**src/rtl/sap_pkg.sv**
```systemverilog
// sap_pkg: shared SAP-1 opcodes, machine-state indices and control-word bit positions.
package sap_pkg;
  localparam int OPCODE_W = 4;
  localparam int NUM_T = 6;
  localparam logic [OPCODE_W-1:0] OP_LDA = 4'h0;
  localparam logic [OPCODE_W-1:0] OP_ADD = 4'h1;
  localparam logic [OPCODE_W-1:0] OP_SUB = 4'h2;
  localparam logic [OPCODE_W-1:0] OP_OUT = 4'hE;
  localparam logic [OPCODE_W-1:0] OP_HLT = 4'hF;
  localparam int T1 = 0;
  localparam int T2 = 1;
  localparam int T3 = 2;
  localparam int T4 = 3;
  localparam int T5 = 4;
  localparam int T6 = 5;
  localparam logic [NUM_T-1:0] ST_T1 = 6'b000001;
  localparam int CW_W = 12;
  localparam int CW_PC_OUT = 0;
  localparam int CW_PC_INC = 1;
  localparam int CW_MAR_LOAD = 2;
  localparam int CW_RAM_OUT = 3;
  localparam int CW_IR_LOAD = 4;
  localparam int CW_IR_SEND_ADDRESS = 5;
  localparam int CW_A_LOAD = 6;
  localparam int CW_A_OUT = 7;
  localparam int CW_B_LOAD = 8;
  localparam int CW_ALU_SUB = 9;
  localparam int CW_ALU_OUT = 10;
  localparam int CW_OUT_LOAD = 11;
  typedef logic [CW_W-1:0] cw_t;
endpackage

```
**src/rtl/control_sequencer_if.sv**
```systemverilog
// control_sequencer_if: opcode in, one-hot state and control word out of the SAP-1 sequencer.
interface control_sequencer_if;
  logic [sap_pkg::OPCODE_W-1:0] i_opcode;
  logic [sap_pkg::NUM_T-1:0] o_t_state;
  logic o_pc_out;
  logic o_pc_inc;
  logic o_mar_load;
  logic o_ram_out;
  logic o_ir_load;
  logic o_ir_send_address;
  logic o_a_load;
  logic o_a_out;
  logic o_b_load;
  logic o_alu_sub;
  logic o_alu_out;
  logic o_out_load;
  logic o_halted;
  modport master (
    input i_opcode,
    output o_t_state, o_pc_out, o_pc_inc, o_mar_load, o_ram_out, o_ir_load, o_ir_send_address,
           o_a_load, o_a_out, o_b_load, o_alu_sub, o_alu_out, o_out_load, o_halted
  );
  modport slave (
    output i_opcode,
    input o_t_state, o_pc_out, o_pc_inc, o_mar_load, o_ram_out, o_ir_load, o_ir_send_address,
          o_a_load, o_a_out, o_b_load, o_alu_sub, o_alu_out, o_out_load, o_halted
  );
endinterface

```
**src/rtl/t_state_ring.sv**
```systemverilog
// t_state_ring: one-hot T1..T6 ring counter with sync reset, hold and restart-to-T1.
module t_state_ring
  import sap_pkg::*;
(
  input  logic clk,
  input  logic rst,
  input  logic hold,
  input  logic restart,
  output logic [NUM_T-1:0] state
);
  always_ff @(posedge clk)
    if (rst) state <= ST_T1;
    else if (!hold) state <= restart ? ST_T1 : {state[NUM_T-2:0], state[NUM_T-1]};
endmodule

```
**src/rtl/control_sequencer.sv**
```systemverilog
// control_sequencer: SAP-1 T-state sequencer and control-word decode; CONTROL_SEQ_SKIP_NOP_EN ends instructions early.
module control_sequencer
  import sap_pkg::*;
(
  input logic i_clock,
  input logic i_reset,
  control_sequencer_if.master bus
);
  logic [NUM_T-1:0] t;
  logic halted;
  logic hlt_now;
  logic restart;
  logic is_lda, is_add, is_sub, is_out, is_hlt, mem_op, alu_op;
  cw_t cw;
  assign is_lda = bus.i_opcode == OP_LDA;
  assign is_add = bus.i_opcode == OP_ADD;
  assign is_sub = bus.i_opcode == OP_SUB;
  assign is_out = bus.i_opcode == OP_OUT;
  assign is_hlt = bus.i_opcode == OP_HLT;
  assign alu_op = is_add | is_sub;
  assign mem_op = is_lda | alu_op;
  assign hlt_now = t[T4] & is_hlt & ~halted;
`ifdef CONTROL_SEQ_SKIP_NOP_EN
  // Unknown opcodes are caught on the IR bus value at T3, before any execute state.
  assign restart = (t[T5] & is_lda) | (t[T4] & is_out) | (t[T3] & ~(mem_op | is_out | is_hlt));
`else
  assign restart = 1'b0;
`endif
  t_state_ring ring (.clk(i_clock), .rst(i_reset), .hold(halted | hlt_now), .restart(restart), .state(t));
  always_ff @(posedge i_clock)
    if (i_reset) halted <= 1'b0;
    else if (hlt_now) halted <= 1'b1;
  always_comb begin
    cw = '0;
    cw[CW_PC_OUT] = t[T1];
    cw[CW_PC_INC] = t[T2];
    cw[CW_MAR_LOAD] = t[T1] | (t[T4] & mem_op);
    cw[CW_RAM_OUT] = t[T3] | (t[T5] & mem_op);
    cw[CW_IR_LOAD] = t[T3];
    cw[CW_IR_SEND_ADDRESS] = t[T4] & mem_op;
    cw[CW_A_LOAD] = (t[T5] & is_lda) | (t[T6] & alu_op);
    cw[CW_A_OUT] = t[T4] & is_out;
    cw[CW_B_LOAD] = t[T5] & alu_op;
    cw[CW_ALU_SUB] = (t[T5] | t[T6]) & is_sub;
    cw[CW_ALU_OUT] = t[T6] & alu_op;
    cw[CW_OUT_LOAD] = t[T4] & is_out;
    if (i_reset || halted) cw = '0;
  end
  assign bus.o_t_state = t;
  assign bus.o_halted = halted;
  assign bus.o_pc_out = cw[CW_PC_OUT];
  assign bus.o_pc_inc = cw[CW_PC_INC];
  assign bus.o_mar_load = cw[CW_MAR_LOAD];
  assign bus.o_ram_out = cw[CW_RAM_OUT];
  assign bus.o_ir_load = cw[CW_IR_LOAD];
  assign bus.o_ir_send_address = cw[CW_IR_SEND_ADDRESS];
  assign bus.o_a_load = cw[CW_A_LOAD];
  assign bus.o_a_out = cw[CW_A_OUT];
  assign bus.o_b_load = cw[CW_B_LOAD];
  assign bus.o_alu_sub = cw[CW_ALU_SUB];
  assign bus.o_alu_out = cw[CW_ALU_OUT];
  assign bus.o_out_load = cw[CW_OUT_LOAD];
endmodule

```
**src/flat_wrapper.sv**
```systemverilog
// flat-port wrapper written by rule: the top's interface ports become plain ports
module control_sequencer_flat import sap_pkg::*;
  (i_clock, i_reset, bus_i_opcode, bus_o_t_state, bus_o_pc_out, bus_o_pc_inc, bus_o_mar_load, bus_o_ram_out, bus_o_ir_load, bus_o_ir_send_address, bus_o_a_load, bus_o_a_out, bus_o_b_load, bus_o_alu_sub, bus_o_alu_out, bus_o_out_load, bus_o_halted);
  control_sequencer_if bus_i ();
  input logic i_clock;
  input logic i_reset;
  input wire logic [$bits(bus_i.i_opcode)-1:0] bus_i_opcode;
  output wire logic [$bits(bus_i.o_t_state)-1:0] bus_o_t_state;
  output wire logic [$bits(bus_i.o_pc_out)-1:0] bus_o_pc_out;
  output wire logic [$bits(bus_i.o_pc_inc)-1:0] bus_o_pc_inc;
  output wire logic [$bits(bus_i.o_mar_load)-1:0] bus_o_mar_load;
  output wire logic [$bits(bus_i.o_ram_out)-1:0] bus_o_ram_out;
  output wire logic [$bits(bus_i.o_ir_load)-1:0] bus_o_ir_load;
  output wire logic [$bits(bus_i.o_ir_send_address)-1:0] bus_o_ir_send_address;
  output wire logic [$bits(bus_i.o_a_load)-1:0] bus_o_a_load;
  output wire logic [$bits(bus_i.o_a_out)-1:0] bus_o_a_out;
  output wire logic [$bits(bus_i.o_b_load)-1:0] bus_o_b_load;
  output wire logic [$bits(bus_i.o_alu_sub)-1:0] bus_o_alu_sub;
  output wire logic [$bits(bus_i.o_alu_out)-1:0] bus_o_alu_out;
  output wire logic [$bits(bus_i.o_out_load)-1:0] bus_o_out_load;
  output wire logic [$bits(bus_i.o_halted)-1:0] bus_o_halted;
  assign bus_i.i_opcode = bus_i_opcode;
  assign bus_o_t_state = bus_i.o_t_state;
  assign bus_o_pc_out = bus_i.o_pc_out;
  assign bus_o_pc_inc = bus_i.o_pc_inc;
  assign bus_o_mar_load = bus_i.o_mar_load;
  assign bus_o_ram_out = bus_i.o_ram_out;
  assign bus_o_ir_load = bus_i.o_ir_load;
  assign bus_o_ir_send_address = bus_i.o_ir_send_address;
  assign bus_o_a_load = bus_i.o_a_load;
  assign bus_o_a_out = bus_i.o_a_out;
  assign bus_o_b_load = bus_i.o_b_load;
  assign bus_o_alu_sub = bus_i.o_alu_sub;
  assign bus_o_alu_out = bus_i.o_alu_out;
  assign bus_o_out_load = bus_i.o_out_load;
  assign bus_o_halted = bus_i.o_halted;
  control_sequencer u_core (.i_clock(i_clock), .i_reset(i_reset), .bus(bus_i));
endmodule
```
**config.mk**
```make
export PLATFORM = asap7
export DESIGN_NAME = control_sequencer_flat
export DESIGN_NICKNAME = d
export VERILOG_FILES = /design/src/rtl/sap_pkg.sv /design/src/rtl/control_sequencer_if.sv /design/src/rtl/t_state_ring.sv /design/src/rtl/control_sequencer.sv /design/src/flat_wrapper.sv
export SDC_FILE = /design/constraint.sdc
export NUM_CORES = 1
export LEC_CHECK = 0
export BUFFER_PORTS_ARGS = -buffer_cell BUFx4_ASAP7_75t_R
export CAP_MARGIN = 15
export CORE_MARGIN = 1
export CORE_UTILIZATION = 42
export CORNER = BC
export CTS_BUF_LIST = BUFx8_ASAP7_75t_R BUFx16f_ASAP7_75t_R
export CTS_CLUSTER_DIAMETER = 8
export DETAILED_ROUTE_END_ITERATION = 10
export PLACE_DENSITY = 0.78
export SLEW_MARGIN = 15
export SYNTH_ARGS = -nofsm -noshare
export SYNTH_HDL_FRONTEND = slang
export SYNTH_HIERARCHICAL = 1
export SYNTH_MINIMUM_KEEP_SIZE = 0
export SYNTH_SLANG_ARGS = --single-unit
```
**constraint.sdc**
```tcl
# times in ps, capacitances in fF
create_clock -name i_clock -period 270 [get_ports i_clock]
set_input_delay 27 -clock i_clock [delete_from_list [all_inputs] [get_ports i_clock]]
set_output_delay 27 -clock i_clock [all_outputs]
set_load 1 [all_outputs]
```
# Word level (Yosys, flattened, before mapping)
# Index checks and enable logic that the tools add are counted.
# op_classes
eq_ne	4
n_mux	1
n_bitwise	17
n_reduce_logical	2
# op_table
operator	n
$mux W12	1
$and A1 B1 Y1	9
$eq A4 B4 Y1 const B	2
$or A1 B1 Y1	7
$eq A4 B1 Y1 const B	1
$eq A4 B2 Y1 const B	1
$logic_not A4 Y1	1
$logic_or A1 B1 Y1	1
$not A1 Y1	1
# totals
register_bits	7

# Depth between registers and ports, before layout
# Gate-level depths: netlist of run 1.
# logic_depth
word_depth	6
depth_mapped	8
ltp_nobuf	7

# Hierarchy
# Netlist of run 1, hierarchy kept.
# modules_own_cells
mod	instances	cells_per_inst	area_each_um2	seq_area_each_um2
t_state_ring	1	33	4.243	1.750
control_sequencer	1	33	3.120	0.292

# Worst setup path after synthesis of run 1
# OpenSTA, ideal clock, no wires.
# synth_timing
path_kind	reg2reg
startpoint	register u_core.ring.state[3]
endpoint	register u_core.ring.state[3]
setup_time_ps	15.3
t_arrival_ps	153.2
slack_ps	101.5
path_stages_with_launch	9
period_less_slack_ps	168.5
path_cell_list	DFFHQNx1 INVx1 INVx1 OR4x1 NAND2x1 BUFx6f INVx2 OA21x2 NOR2x2
# synth_between
elab_chain_cells	3
# synth_lines
item	line	text
start: declaration	t_state_ring.sv:9	output logic [NUM_T-1:0] state
start signal: assignment	t_state_ring.sv:13	else if (!hold) state <= restart ? ST_T1 : {state[NUM_T-2:0], state[NUM_T-1]};
$and A1 B1 Y1 (2 in a row)	control_sequencer.sv:22	assign hlt_now = t[T4] & is_hlt & ~halted;
$or A1 B1 Y1	control_sequencer.sv:29	t_state_ring ring (.clk(i_clock), .rst(i_reset), .hold(halted | hlt_now), .restart(restart), .state(t));
# No other way between the ends.
# A chain may end at the register's enable or synchronous reset.

# Final worst setup path of run 1
# layout_timing
startpoint	register u_core.halted (netlist: u_core/bus.o_halted)
endpoint	output bus_o_alu_out
# layout_between
elab_chain_cells	2
# layout_lines
item	line	text
start: declaration	control_sequencer.sv:10	logic halted;
start signal: assignment	control_sequencer.sv:31	if (i_reset) halted <= 1'b0;
start signal: assignment	control_sequencer.sv:32	else if (hlt_now) halted <= 1'b1;
$logic_or A1 B1 Y1	control_sequencer.sv:47	if (i_reset || halted) cw = '0;
$mux W12	control_sequencer.sv:47	
end: declaration	flat_wrapper.sv:19	output wire logic [$bits(bus_i.o_alu_out)-1:0] bus_o_alu_out;
# No other way between the ends.

==> results of run 1 <==
## cells in the mapped netlist (2+ instances only)
library cell	count	area, sq um
AO21x1	3	0.262
OA211x2	2	0.233
OA21x2	5	0.510
AND3x1	3	0.262
BUFx6f	2	0.292
AND4x2	3	0.350
INVx2	3	0.175
NAND2x1	3	0.262
DFFHQNx1	7	2.04
OR3x1	6	0.525
NOR2x2	5	0.729
INVx1	11	0.481
AND2x2	3	0.262
BUFx2	2	0.146
AO32x2	2	0.262
## power by group
part           switching, uW  total (uW)  internal (uW)
Clock                   16.7        67.5           50.8
Sequential             0.758        41.0           40.3
Combinational           8.59        18.6           9.96
Total                   26.0         127            101
## sequential cells by signal (all words and copies together) (netlist names)
name                 cells
u_core/ring/state        6
u_core/bus.o_halted      1
## layout make-up
| type | instances | area [sq um] | area share |
|---|---|---|---|
| clock buffer | 3 | 0.525 | 0.0476 |
| clock inverter | 1 | 0.0437 | 0.00396 |
| inverter | 14 | 0.656 | 0.0594 |
| multi-input combinational | 40 | 4.18 | 0.379 |
| sequential | 7 | 2.04 | 0.185 |
| tap | 30 | 0.875 | 0.0793 |
| tie | 6 | 0.262 | 0.0238 |
| timing repair buffer | 24 | 2.45 | 0.222 |
## worst max-delay path by stage
stage,end,cells after the start,start
6_report,bus_o_alu_out,3,u_core/bus.o_halted$_SDFFE_PP0P_
2_1_floorplan,u_core/ring/state[3]$_SDFFE_PP0N_,8,u_core/ring/state[3]$_SDFFE_PP0N_
5_1_grt,bus_o_alu_out,3,u_core/bus.o_halted$_SDFFE_PP0P_
3_5_place_dp,u_core/ring/state[3]$_SDFFE_PP0N_,7,u_core/ring/state[3]$_SDFFE_PP0N_
4_1_cts,bus_o_alu_out,3,u_core/bus.o_halted$_SDFFE_PP0P_
3_3_place_gp,u_core/ring/state[3]$_SDFFE_PP0N_,7,u_core/ring/state[3]$_SDFFE_PP0N_
## cells by family after synthesis
family,share of synthesized area
AO/OA/AOI/OAI,0.188
buffers and inverters,0.149
flip-flops,0.277
other,0.00594
AND/OR/NAND/NOR,0.380
## per-stage QoR
stage	std cells	total power, uW	hold WS (ps)
after global routing	125	130	17.6
after global placement	121	60.3	49.6
after floorplan	71	52.6	21.7
after CTS	125	128	16.3
final	125	127	16.3
after detailed placement	121	60.4	49.5
## worst max-delay path, cell delays in order (launching register included)
cell      delay, ps
DFFHQNx1         55
AND4x2           40
AND4x2           27
BUFx4            18
## metal layers
layer  GRT usage  vias to the layer above
M6             0                        0
M3         0.108                       36
M7             0                        -
M2         0.110                      341
M1             -                      270
M5        0.0384                        0
M4        0.0211                       16
==> reports/results.tsv, run 1 <==
stage	metric	value	unit
global_route	global-route wire length before repair	261	um
status	status	finished, final reports clean	
detailed_routing	Top Layer Used	M5	
global_route	overall routing resource usage	0.0562	
detailed_routing	Vias/cell	5.30	
cts	CTS resizes	0	
yosys	synth unique cells	21	
timing	max-slew violations	0	
worst_setup_path	critical path type	flip-flop to output port	
worst_setup_path	R2R Setup Slk	89	ps
worst_setup_path	Crit Reg-Reg Endpoint	u_core/ring/state[3]$_SDFFE_PP0N_	
placed_design	count of input and output buffers	24	
timing	RSZ-0062 raised after global routing	no	
detailed_routing	wire length on M2	53	um
cts	Worst-Skew Late Latency	31	ps
worst_setup_path	critical-path maximum fanout	8	
yosys	Post-Syn Area	7.36	sq um
worst_setup_path	CP required	243	ps
final_layout	final instance area	11.0	sq um
detailed_routing	# DRC	0	
detailed_routing	post-route ant nets	0	
cts	# hold bufs at CTS	0	
timing	Final min period	200	ps
timing	skew final	0.456	ps
floorplan	Cell Rows	15	
worst_setup_path	Worst Path Arrival	173	ps
yosys	Yosys warnings	34	
worst_setup_path	worst r2r path cells	7	
detailed_routing	wire length on M3	72	um
timing	Final Worst Setup Slack	70.3	ps
final_layout	FILL cells	107	
timing	endpoints failing hold	0	
cts	Post-CTS Setup Bufs	0	
hold_path	WHS Endpoint	u_core/bus.o_halted$_SDFFE_PP0P_	
timing	worst-margin pin slew	53.9	ps
hold_path	HP Class	primary input to flip-flop	
cts	CTS tree	done	
hold_path	hold depth	2	
timing	Slew headroom	0.831	
yosys	ys flop type	DFFHQNx1	
power_and_ir_drop	Leak Pwr	0.00736	uW
placed_design	GPL Wtd Cong	0.472	
cts	clk root buf	BUFx8	
worst_setup_path	Critical Path End Type	output port	
power_and_ir_drop	Max rail drop VDD	0.00232	V
power_and_ir_drop	pwr dens	11500	nW/um^2
cts	# H-tree levels	1	
yosys	flops & latches, synth	7	
detailed_routing	routed wire length per instance	1.21	um
floorplan	Die Area	38.3	sq um
cts	Clock Path Buffers	2	
yosys	Mean Syn Cell Area	0.112	sq um
final_layout	number of diodes	0	
detailed_routing	DR WL M4	14	um
final_layout	Core Util, Final	0.655	
hold_path	Hold Crit Start	i_reset	
global_route	vias in the first global route	662	
detailed_routing	DR vias	663	
cts	CTS Sinks	7	
placed_design	hpwl dp	127	um
final_layout	nets	102	
cts	Worst-path clk slew	7	ps
final_layout	commonest non-fill, non-tap cell in the layout	BUFx4	
timing	Final setup viols	0	
final_layout	commonest non-fill, non-tap cells in the layout	BUFx4 (24), INVx1 (12), DFFHQNx1 (7)	
floorplan	I/O pin cnt	25	
placed_design	DP Area	10.5	sq um
global_route	largest net degree at the start of global routing	9	
floorplan	Die H	6.19	um
yosys	register area share after synthesis	0.277	
cts	Inserted Clock Buffers	3	
timing	final period utilization	0.740	
detailed_routing	drt total wl	151	um
yosys	Synth Instances	66	
run	Maximum Capacitance Violations	0	
final_layout	share of post-route cells with drive strength above 1	0.547	
detailed_routing	first-iteration detailed-routing DRC count	18	
timing	setup tns final	0	ps
final_layout	Layout area overhead	49.9	%
placed_design	Post-Place Worst Slack	86.1	ps
floorplan	total core area	16.8	sq um
timing	f_max	5.01	GHz
global_route	grt ovf	0	
floorplan	Initial Utilization	0.437	
detailed_routing	First-pass DRT Iterations	2	
yosys	Post-synth ARST share	0	
worst_setup_path	CP Launch Type	flip-flop	
worst_setup_path	worst r2r src	u_core/ring/state[3]$_SDFFE_PP0N_	
floorplan	die width	6.19	um
Power figures use the tool's default switching activity.
==> run 2, diff against run 1 <==
Settings changed: PLACE_DENSITY 0.78 to 0.81.
Clock period 270 ps to 160 ps, I/O delays scaled along.
==> reports/results.tsv, run 2 (synthesis results as in run 1) <==
stage	metric	value	unit
final_layout	FILL cells	88	
detailed_routing	post-route ant nets	0	
timing	Final setup viols	6	
timing	Final min period	165	ps
placed_design	GPL Wtd Cong	0.462	
cts	# hold bufs at CTS	0	
placed_design	DP Area	11.1	sq um
placed_design	dpl cells	128	
detailed_routing	drt total wl	172	um
timing	max-slew violations	0	
power_and_ir_drop	Max rail drop VDD	0.00414	V
global_route	vias in the first global route	664	
global_route	grt ovf	0	
timing	setup tns final	-14.3	ps
cts	Worst-Skew Late Latency	31	ps
final_layout	nets	112	
final_layout	commonest non-fill, non-tap cells in the layout	BUFx4 (15), INVx1 (11), BUFx3 (10)	
global_route	largest net degree at the start of global routing	9	
timing	final period utilization	1.03	
detailed_routing	routed wire length per instance	1.27	um
cts	Inserted Clock Buffers	3	
final_layout	number of diodes	0	
final_layout	commonest non-fill, non-tap cell in the layout	BUFx4	
timing	Slew headroom	0.901	
floorplan	Cell Rows	15	
timing	Final Worst Setup Slack	-5.18	ps
hold_path	hold depth	3	
floorplan	I/O pin cnt	25	
cts	clk root buf	BUFx8	
placed_design	Post-Place Worst Slack	-3.10	ps
floorplan	Die Area	38.3	sq um
timing	endpoints failing hold	0	
worst_setup_path	Worst Path Arrival	149	ps
detailed_routing	first-iteration detailed-routing DRC count	12	
timing	RSZ-0062 raised after global routing	yes	
worst_setup_path	critical-path maximum fanout	5	
global_route	overall routing resource usage	0.0613	
detailed_routing	First-pass DRT Iterations	3	
cts	CTS tree	done	
worst_setup_path	CP Launch Type	flip-flop	
final_layout	fin cells	135	
detailed_routing	DR vias	678	
cts	Clock Path Buffers	2	
detailed_routing	Vias/cell	5.02	
hold_path	HP Class	primary input to flip-flop	
worst_setup_path	CP Depth	5	
status	status	finished with violations	
cts	# H-tree levels	1	
worst_setup_path	critical path type	flip-flop to output port	
worst_setup_path	CP Cell Sequence	INVx2 -> AND2x2 -> AO21x1 -> OA211x2 -> BUFx6f	
final_layout	Layout area overhead	70.1	%
floorplan	total core area	16.8	sq um
global_route	global-route wire length before repair	279	um
worst_setup_path	worst r2r path cells	7	
worst_setup_path	Crit-path slowest cell	DFFHQNx1	
power_and_ir_drop	Power, Total	218	uW
worst_setup_path	number of buffers and inverters on the critical path	2	
final_layout	Top reg by flops	u_core/ring/state	
timing	worst-margin pin slew	31.8	ps
power_and_ir_drop	pwr dens	17400	nW/um^2
power_and_ir_drop	Leak Pwr	0.00952	uW
cts	CTS Sinks	7	
final_layout	max reg flops	6	
timing	f_max	6.05	GHz
worst_setup_path	Largest stage delay, worst path	40	ps
cts	Worst-path clk slew	7	ps
floorplan	Initial Utilization	0.437	
floorplan	Die H	6.19	um
final_layout	final instance area	12.5	sq um
worst_setup_path	CP delay by family, top	flip-flops	
placed_design	hpwl dp	130	um
placed_design	count of input and output buffers	24	
worst_setup_path	Critical Path End Type	output port	
floorplan	die width	6.19	um
status	failing checks	negative setup slack	
final_layout	share of post-route cells with drive strength above 1	0.629	
worst_setup_path	CP required	144	ps
run	Maximum Capacitance Violations	0	
detailed_routing	# DRC	0	
timing	skew final	0.487	ps
==> run 2: cell count changes in the layout (fill, tap and decap cells not counted), moves of 2 or more <==
| cell | change |
|---|---|
| BUFx4f | +2 |
| BUFx3 | +10 |
| BUFx4 | -9 |
| BUFx6f | +7 |
==> run 2: worst paths after layout <==
check | slack [ps] | startpoint | endpoint
worst max-delay path | -5 | u_core/ring/state[5]$_SDFFE_PP0N_ | bus_o_a_load
worst min-delay path | 21 | i_reset | u_core/bus.o_halted$_SDFFE_PP0P_
worst max register to register | 8 | u_core/ring/state[3]$_SDFFE_PP0N_ | u_core/ring/state[2]$_SDFFE_PP0N_
worst min register to register | 51 | u_core/ring/state[0]$_SDFFE_PP1N_ | u_core/ring/state[0]$_SDFFE_PP1N_
==> run 2: timing repair <==
| action | CTS | global route |
|---|---|---|
| endpoints found under the setup margin | 9 | 15 |
| setup buffers | 2 | 1 |
| gates resized for setup | 13 | 6 |
| pin swaps | 5 | 4 |
==> run 2: metal layers <==
metal  GRT usage  vias to the layer above  routed length [um]
M1             -                      290                   -
M2         0.113                      339                  62
M3         0.124                       36                  85
M4        0.0281                       13                  16
M5        0.0360                        0                   8
M6             0                        0                   0
M7             0                        -                   0
==> run 2: cell type report <==
type / instances / area (sq um) / share of cell area
clock buffers: 3 / 0.525 / 0.0419
clock inverters: 1 / 0.0437 / 0.00349
inverters: 14 / 0.685 / 0.0547
multi-input cells: 40 / 4.42 / 0.353
flip-flops and latches: 7 / 2.06 / 0.164
well taps: 30 / 0.875 / 0.0698
tie cells: 6 / 0.262 / 0.0210
repair buffers: 34 / 3.66 / 0.292
==> run 2: worst reg2reg max path, stage by stage, from the launching register on <==
cell      delay, ps
DFFHQNx1         39
INVx2             9
INVx1             6
OR4x1            30
NAND2x2          20
INVx3            11
OA21x2           21
NOR2x2            7
==> run 2: per-stage QoR <==
step | utilization | hold slack [ps]
2_1_floorplan | - | 10.7
3_3_place_gp | 0.660 | 44.8
3_5_place_dp | 0.660 | 44.8
4_1_cts | 0.718 | 20.9
5_1_grt | 0.744 | 21.4
6_report | 0.744 | 20.6
==> run 2: power by group <==
part / switching (uW) / internal (uW) / total (uW)
combinational: 15.7 / 19.0 / 34.7
clock: 28.3 / 85.8 / 114
sequential: 1.23 / 68.0 / 69.2
